[config.mk]
export PLATFORM = ihp-sg13g2
export DESIGN_NAME = jump_controller_flat
export DESIGN_NICKNAME = d
export VERILOG_FILES = /design/src/rtl/jump_pkg.sv /design/src/rtl/jump_controller_if.sv /design/src/rtl/jump_ras.sv /design/src/rtl/jump_controller.sv /design/src/flat_wrapper.sv
export SDC_FILE = /design/constraint.sdc
export NUM_CORES = 1
export LEC_CHECK = 0
export ABC_AREA = 1
export ABC_CLOCK_PERIOD_IN_PS = 1600
export BUFFER_PORTS_ARGS = -buffer_cell sg13g2_buf_2
export CORE_AREA = 18 18 115 118
export CTS_CLUSTER_SIZE = 7
export DETAILED_ROUTE_END_ITERATION = 10
export DIE_AREA = 0 0 133 136
export PLACE_DENSITY_LB_ADDON = 0.15
export SETUP_SLACK_MARGIN = 0.05
export SYNTH_ARGS = -nofsm -noshare
export SYNTH_HDL_FRONTEND = slang
export SYNTH_SLANG_ARGS = --single-unit
[constraint.sdc]
create_clock -name clock -period 1.6 [get_ports clock]
set_clock_uncertainty 0.15 [all_clocks]
set_input_delay 0.48 -clock clock [delete_from_list [all_inputs] [get_ports clock]]
set_output_delay 0.48 -clock clock [all_outputs]
set_load 0.01 [all_outputs]
[src/rtl/jump_pkg.sv]
// ============================================================================
// jump_pkg : shared encodings and defaults for the jump controller
// Rev 1.0
// ============================================================================
`default_nettype none

package jump_pkg;

   localparam int DEFAULT_PC_WIDTH  = 8;
   localparam int DEFAULT_RAS_DEPTH = 4;

   typedef enum logic [2:0] {
      JT_JMP  = 3'b000,
      JT_BEQ  = 3'b001,
      JT_BNE  = 3'b010,
      JT_CALL = 3'b011,
      JT_RET  = 3'b100
   } jmp_type_e;

   typedef enum logic [1:0] {
      ST_RUN   = 2'd0,
      ST_FLUSH = 2'd1,
      ST_ERROR = 2'd2
   } state_e;

   // Reserved encodings fall through to not-taken so they behave as no request.
   function automatic logic jump_taken(input logic [2:0] jtype, input logic zero);
      logic taken;
      taken = 1'b0;
      case (jtype)
         JT_JMP:  taken = 1'b1;
         JT_BEQ:  taken = zero;
         JT_BNE:  taken = ~zero;
         JT_CALL: taken = 1'b1;
         JT_RET:  taken = 1'b1;
         default: taken = 1'b0;
      endcase
      return taken;
   endfunction

endpackage

`default_nettype wire

[src/rtl/jump_controller_if.sv]
// ============================================================================
// jump_controller_if : request/status bundle between sequencer and controller
// Rev 1.0
// ============================================================================
`default_nettype none

interface jump_controller_if
   import jump_pkg::*;
#(
   parameter int PC_WIDTH = DEFAULT_PC_WIDTH
) ();

   logic                stall;
   logic                jmp_valid;
   logic [2:0]          jmp_type;
   logic                zero_flag;
   logic [PC_WIDTH-1:0] label;
   logic                jmp_ready;
   logic [PC_WIDTH-1:0] pc;
   logic                flush;
   logic                ras_error;

   modport master (
      output stall, jmp_valid, jmp_type, zero_flag, label,
      input  jmp_ready, pc, flush, ras_error
   );

   modport slave (
      input  stall, jmp_valid, jmp_type, zero_flag, label,
      output jmp_ready, pc, flush, ras_error
   );

endinterface

`default_nettype wire

[src/rtl/jump_ras.sv]
// ============================================================================
// jump_ras : LIFO return-address stack, push/pop guarded by full/empty
// Rev 1.0
// ============================================================================
`default_nettype none

module jump_ras
   import jump_pkg::*;
#(
   parameter int WIDTH = DEFAULT_PC_WIDTH,
   parameter int DEPTH = DEFAULT_RAS_DEPTH
) (
   input  wire logic             clock,
   input  wire logic             reset,
   input  wire logic             push,
   input  wire logic             pop,
   input  wire logic [WIDTH-1:0] din,
   output logic      [WIDTH-1:0] dout,
   output logic                  full,
   output logic                  empty
);

   localparam int AW = (DEPTH > 1) ? $clog2(DEPTH) : 1;
   localparam int CW = $clog2(DEPTH + 1);

   logic [WIDTH-1:0] mem_q [DEPTH];
   logic [CW-1:0]    count_q;
   logic [AW-1:0]    wr_idx;
   logic [AW-1:0]    rd_idx;
   logic             do_push;
   logic             do_pop;

   assign full    = (count_q == CW'(DEPTH));
   assign empty   = (count_q == '0);
   assign do_push = push & ~full;
   assign do_pop  = pop & ~empty & ~push;
   assign wr_idx  = AW'(count_q);
   assign rd_idx  = AW'(count_q - CW'(1));
   assign dout    = empty ? '0 : mem_q[rd_idx];

   always_ff @(posedge clock) begin
      if (reset) begin
         count_q <= '0;
      end else if (do_push) begin
         count_q <= count_q + CW'(1);
      end else if (do_pop) begin
         count_q <= count_q - CW'(1);
      end
   end

   // Storage needs no reset: entries are only read below the count.
   always_ff @(posedge clock) begin
      if (do_push) begin
         mem_q[wr_idx] <= din;
      end
   end

endmodule

`default_nettype wire

[src/rtl/jump_controller.sv]
// ============================================================================
// jump_controller : PC sequencer with jumps, branches, call/return and flush
// Rev 1.0
// ============================================================================
`default_nettype none

module jump_controller
   import jump_pkg::*;
#(
   parameter int                  PC_WIDTH  = DEFAULT_PC_WIDTH,
   parameter int                  RAS_DEPTH = DEFAULT_RAS_DEPTH,
   parameter logic [PC_WIDTH-1:0] RESET_PC  = '0
) (
   input wire logic          clock,
   input wire logic          reset,
   jump_controller_if.slave  bus
);

   state_e              state_q;
   logic [PC_WIDTH-1:0] pc_q;
   logic                flush_q;
   logic                ras_error_q;

   logic [PC_WIDTH-1:0] pc_inc;
   logic [PC_WIDTH-1:0] target_d;
   logic [PC_WIDTH-1:0] ras_dout;
   logic                accept;
   logic                taken;
   logic                is_call;
   logic                is_ret;
   logic                ras_push;
   logic                ras_pop;
   logic                ras_full;
   logic                ras_empty;
   logic                fault;

   assign accept   = (state_q == ST_RUN) & ~bus.stall;
   assign taken    = accept & bus.jmp_valid & jump_taken(bus.jmp_type, bus.zero_flag);
   assign is_call  = taken & (bus.jmp_type == JT_CALL);
   assign is_ret   = taken & (bus.jmp_type == JT_RET);
   assign fault    = (is_call & ras_full) | (is_ret & ras_empty);
   assign ras_push = is_call & ~ras_full;
   assign ras_pop  = is_ret & ~ras_empty;
   assign pc_inc   = pc_q + PC_WIDTH'(1);
   assign target_d = is_ret ? ras_dout : bus.label;

   jump_ras #(
      .WIDTH (PC_WIDTH),
      .DEPTH (RAS_DEPTH)
   ) u_ras (
      .clock (clock),
      .reset (reset),
      .push  (ras_push),
      .pop   (ras_pop),
      .din   (pc_inc),
      .dout  (ras_dout),
      .full  (ras_full),
      .empty (ras_empty)
   );

   always_ff @(posedge clock) begin
      if (reset) begin
         state_q     <= ST_RUN;
         pc_q        <= RESET_PC;
         flush_q     <= 1'b0;
         ras_error_q <= 1'b0;
      end else begin
         unique case (state_q)
            ST_RUN: begin
               flush_q <= 1'b0;
               if (fault) begin
                  state_q     <= ST_ERROR;
                  ras_error_q <= 1'b1;
               end else if (taken) begin
                  pc_q    <= target_d;
                  flush_q <= 1'b1;
                  state_q <= ST_FLUSH;
               end else if (accept) begin
                  pc_q <= pc_inc;
               end
            end
            ST_FLUSH: begin
               flush_q <= 1'b0;
               state_q <= ST_RUN;
            end
            ST_ERROR: begin
               flush_q <= 1'b0;
            end
            default: begin
               flush_q <= 1'b0;
               state_q <= ST_RUN;
            end
         endcase
      end
   end

   assign bus.jmp_ready = accept;
   assign bus.pc        = pc_q;
   assign bus.flush     = flush_q;
   assign bus.ras_error = ras_error_q;

endmodule

`default_nettype wire

[src/flat_wrapper.sv]
// flat-port wrapper written by rule: the top's interface ports become plain ports
module jump_controller_flat import jump_pkg::*;
#(
   parameter int                  PC_WIDTH  = DEFAULT_PC_WIDTH,
   parameter int                  RAS_DEPTH = DEFAULT_RAS_DEPTH,
   parameter logic [PC_WIDTH-1:0] RESET_PC  = '0
)
  (clock, reset, bus_stall, bus_jmp_valid, bus_jmp_type, bus_zero_flag, bus_label, bus_jmp_ready, bus_pc, bus_flush, bus_ras_error);
  jump_controller_if #(.PC_WIDTH(PC_WIDTH)) bus_i ();
  input wire logic clock;
  input wire logic reset;
  input wire logic [$bits(bus_i.stall)-1:0] bus_stall;
  input wire logic [$bits(bus_i.jmp_valid)-1:0] bus_jmp_valid;
  input wire logic [$bits(bus_i.jmp_type)-1:0] bus_jmp_type;
  input wire logic [$bits(bus_i.zero_flag)-1:0] bus_zero_flag;
  input wire logic [$bits(bus_i.label)-1:0] bus_label;
  output wire logic [$bits(bus_i.jmp_ready)-1:0] bus_jmp_ready;
  output wire logic [$bits(bus_i.pc)-1:0] bus_pc;
  output wire logic [$bits(bus_i.flush)-1:0] bus_flush;
  output wire logic [$bits(bus_i.ras_error)-1:0] bus_ras_error;
  assign bus_i.stall = bus_stall;
  assign bus_i.jmp_valid = bus_jmp_valid;
  assign bus_i.jmp_type = bus_jmp_type;
  assign bus_i.zero_flag = bus_zero_flag;
  assign bus_i.label = bus_label;
  assign bus_jmp_ready = bus_i.jmp_ready;
  assign bus_pc = bus_i.pc;
  assign bus_flush = bus_i.flush;
  assign bus_ras_error = bus_i.ras_error;
  jump_controller #(.PC_WIDTH(PC_WIDTH), .RAS_DEPTH(RAS_DEPTH), .RESET_PC(RESET_PC)) u_core (.clock(clock), .reset(reset), .bus(bus_i));
endmodule
==> flow_metrics.tcl <==
set metrics [dict create \
    run_status "finished, final reports clean" \
    cts_tree "built" \
    overflow 0 \
    clkTransAtPathRegs_ps 50 \
    remaining_drc_errors 0 \
    viasPerCell 5.062 \
    synth_area_um2 4614 \
    synth.top_cell.area_share_pct 49.91 \
    required_ps 1570 \
    maxSlewViolCount 0 \
    critPathKind "input pin to flip-flop" \
    drt-initial-drc-count 86 \
    ys.flop_type "dfrbpq_1" \
    path_cells "buf_2, inv_1, nor3_1, nand4_1, nand3_1, buf_4, nand2b_1, nand2_1, nor2_2" \
    vdd_drop_max_mv 3.800 \
    cts_buffer_depth 2 \
    synthCells 271 \
    grt_start_max_net_pins 9 \
    drive_above_1_share_pct 21.39 \
    vias 1964 \
    htreeDepth 3 \
    critPathMaxFanout 8 \
    fmaxAchievable_mhz 668.1 \
    power_leakage_nw 265.2 \
    grt_first_pass_wirelength_um 12540 \
    final_area_um2 5567 \
    antenna_found_initial 0 \
    post-route-min-period_ps 1497 \
    synth_seq_cells 47 \
    std_cell_rows 26 \
    cts_made_buffers 9 \
    first_pass_iters 4 \
    io_pins 27 \
    grt_pass1_vias 2103 \
    yosysWarningCount 1 \
    powerDensity_nw_per_um2 421.2 \
    end_kind "flip-flop" \
    finalWirelength_um 7719 \
    wl_per_cell_um 19.89 \
    post-dp-hpwl_um 6143 \
    port_buffers 26 \
    synthTopCellsByArea "dfrbpq_1, mux2_1, nand2_1, nor2_2, a21oi_1" \
    seq_area_frac_synth_pct 49.91 \
    antenna_cells 0 \
    clock_latency_ps 230 \
    core-area_um2 9482 \
    initial_core_util_pct 48.66 \
    taps 0 \
    fin_ws_ps 103.2 \
    synth_cell_types 29 \
    dpl_cell_area_um2 5398 \
    track_usage_pct 6.383 \
    rsz0062_at_grt "yes" \
    fin_crit_sh_pct 93.55 \
    drv_fanout 0 \
    area.growth.synth_to_final_pct 20.64 \
    yosysTopAreaCell "dfrbpq_1" \
    final_core_util_pct 58.71 \
    cp-start-kind "input pin" \
    synth.avg_cell_area_um2 17.03 \
    finalSetupViolations 0 \
    power.total_mw 2.344 \
    min_from "u_core.u_ras.mem_q[3][0]" \
    ant_nets 0 \
    cap_violations 0 \
    post-place-ws_ps -162.6 \
    root_buffer "buf_4" \
    worst_slew_pin_slew_ps 286.8 \
    crit_start "bus_jmp_type[0]" \
    die_h_um 136 \
    hold_violations 0 \
    hold_class "flip-flop to flip-flop" \
    crit_slowest_cell "nor3_1" \
    arrival_ps 1470 \
    place_congestion 0.4824 \
    relSlewSlack_pct 88.56 \
    rr_startpoint "u_core.u_ras.count_q[0]" \
    die_area_um2 18090 \
    slowest_delay_ps 190 \
    cts.sinks 47 \
    final_nets 405 \
    tns_ps 0 \
    die_x_um 133 \
]
layer usage:
metal   vias to the layer above  share of wire [%]  global-route usage [%]  wire [µm]
Metal1                     1130                  -                       -          -
Metal2                      821                 55                   16.15       4266
Metal3                       13                 44                   10.20       3380
Metal4                        0               0.93                       0         72
Metal5                        -                  0                       0          0
power by group:
group	total [mW]	internal (mW)	switching (mW)
Clock	0.456	0.209	0.247
Sequential	1.68	1.66	0.0223
Combinational	0.211	0.0880	0.123
Total	2.34	1.95	0.392
timing repair:
| item | CTS | global route |
|---|---|---|
| setup buffers | 0 | 4 |
| resized for setup | 0 | 1 |
| setup endpoints to repair | 0 | 11 |
| hold buffers | 0 | 0 |
layout by cell type (no fill, tap or decap):
cell	n
buf_2	35
nand2b_1	4
buf_1	31
buf_8	2
tiehi	47
nand3_1	12
inv_2	2
nor2_2	18
a21oi_2	1
mux2_1	28
nor2_1	22
nor2b_2	1
o21ai_1	4
a22oi_1	16
nand4_1	3
dfrbpq_1	47
nand2_1	35
a21oi_1	21
nand2_2	9
nor2b_1	10
nor4_2	1
inv_4	1
inv_1	18
nor3_1	3
xnor2_1	3
buf_4	12
nor3_2	1
xor2_1	1
path summary, 6_finish.rpt:
kind / endpoint / slack [ps] / depth (start not counted)
hold / removal: u_core.u_ras.mem_q[3][0] / 160 / 2
setup / recovery: u_core.bus.pc[1] / 100 / 9
setup reg to reg: u_core.bus.pc[0] / 180 / 9
hold reg to reg: u_core.u_ras.mem_q[3][0] / 160 / 2
cell usage after synthesis, types with 2 or more instances:
| library cell | number |
|---|---|
| a21oi_1 | 21 |
| a22oi_1 | 16 |
| buf_1 | 3 |
| buf_2 | 3 |
| buf_8 | 2 |
| dfrbpq_1 | 47 |
| inv_1 | 18 |
| mux2_1 | 28 |
| nand2_1 | 36 |
| nand2_2 | 8 |
| nand2b_1 | 4 |
| nand3_1 | 12 |
| nand4_1 | 3 |
| nor2_1 | 22 |
| nor2_2 | 18 |
| nor2b_1 | 10 |
| nor3_1 | 3 |
| o21ai_1 | 4 |
| xnor2_1 | 3 |
cells by family (layout without fill, tap and decap cells):
logic type,count (synthesis),after routing,share of synthesized area [%]
simple gates,119,119,22.77
flops,47,47,49.91
compound gates,42,42,8.993
buf+inv,30,101,5.899
mux,28,28,11.01
xor+xnor,4,4,1.259
other cells,1,47,0.1573
registers in the layout (all words and copies together) (netlist names):
name,flops
u_core.u_ras.mem_q,32
u_core.bus.pc,8
u_core.u_ras.count_q,3
u_core.state_q,2
u_core.bus.flush,1
u_core.bus.ras_error,1
critical path: cells and delay by family:
family / cells / cell delay [ps]
buf+inv: 3 / 270
simple gates: 6 / 720
per-stage QoR:
step,std cells,hold WS [ps]
global placement,374,131.1
finish,388,156.0
CTS,384,157.0
floorplan,317,118.7
detailed placement,374,140.5
global route,388,180.4
cell type report:
type | count | area (µm²)
multi-input combinational | 193 | 2036
clock inverter | 1 | 5.443
fill | 541 | 3915
timing repair buffer | 71 | 633.2
sequential | 47 | 2302
inverter | 20 | 117.9
clock buffer | 9 | 130.6
tie | 47 | 341.1
Power figures use the tool's default switching activity.
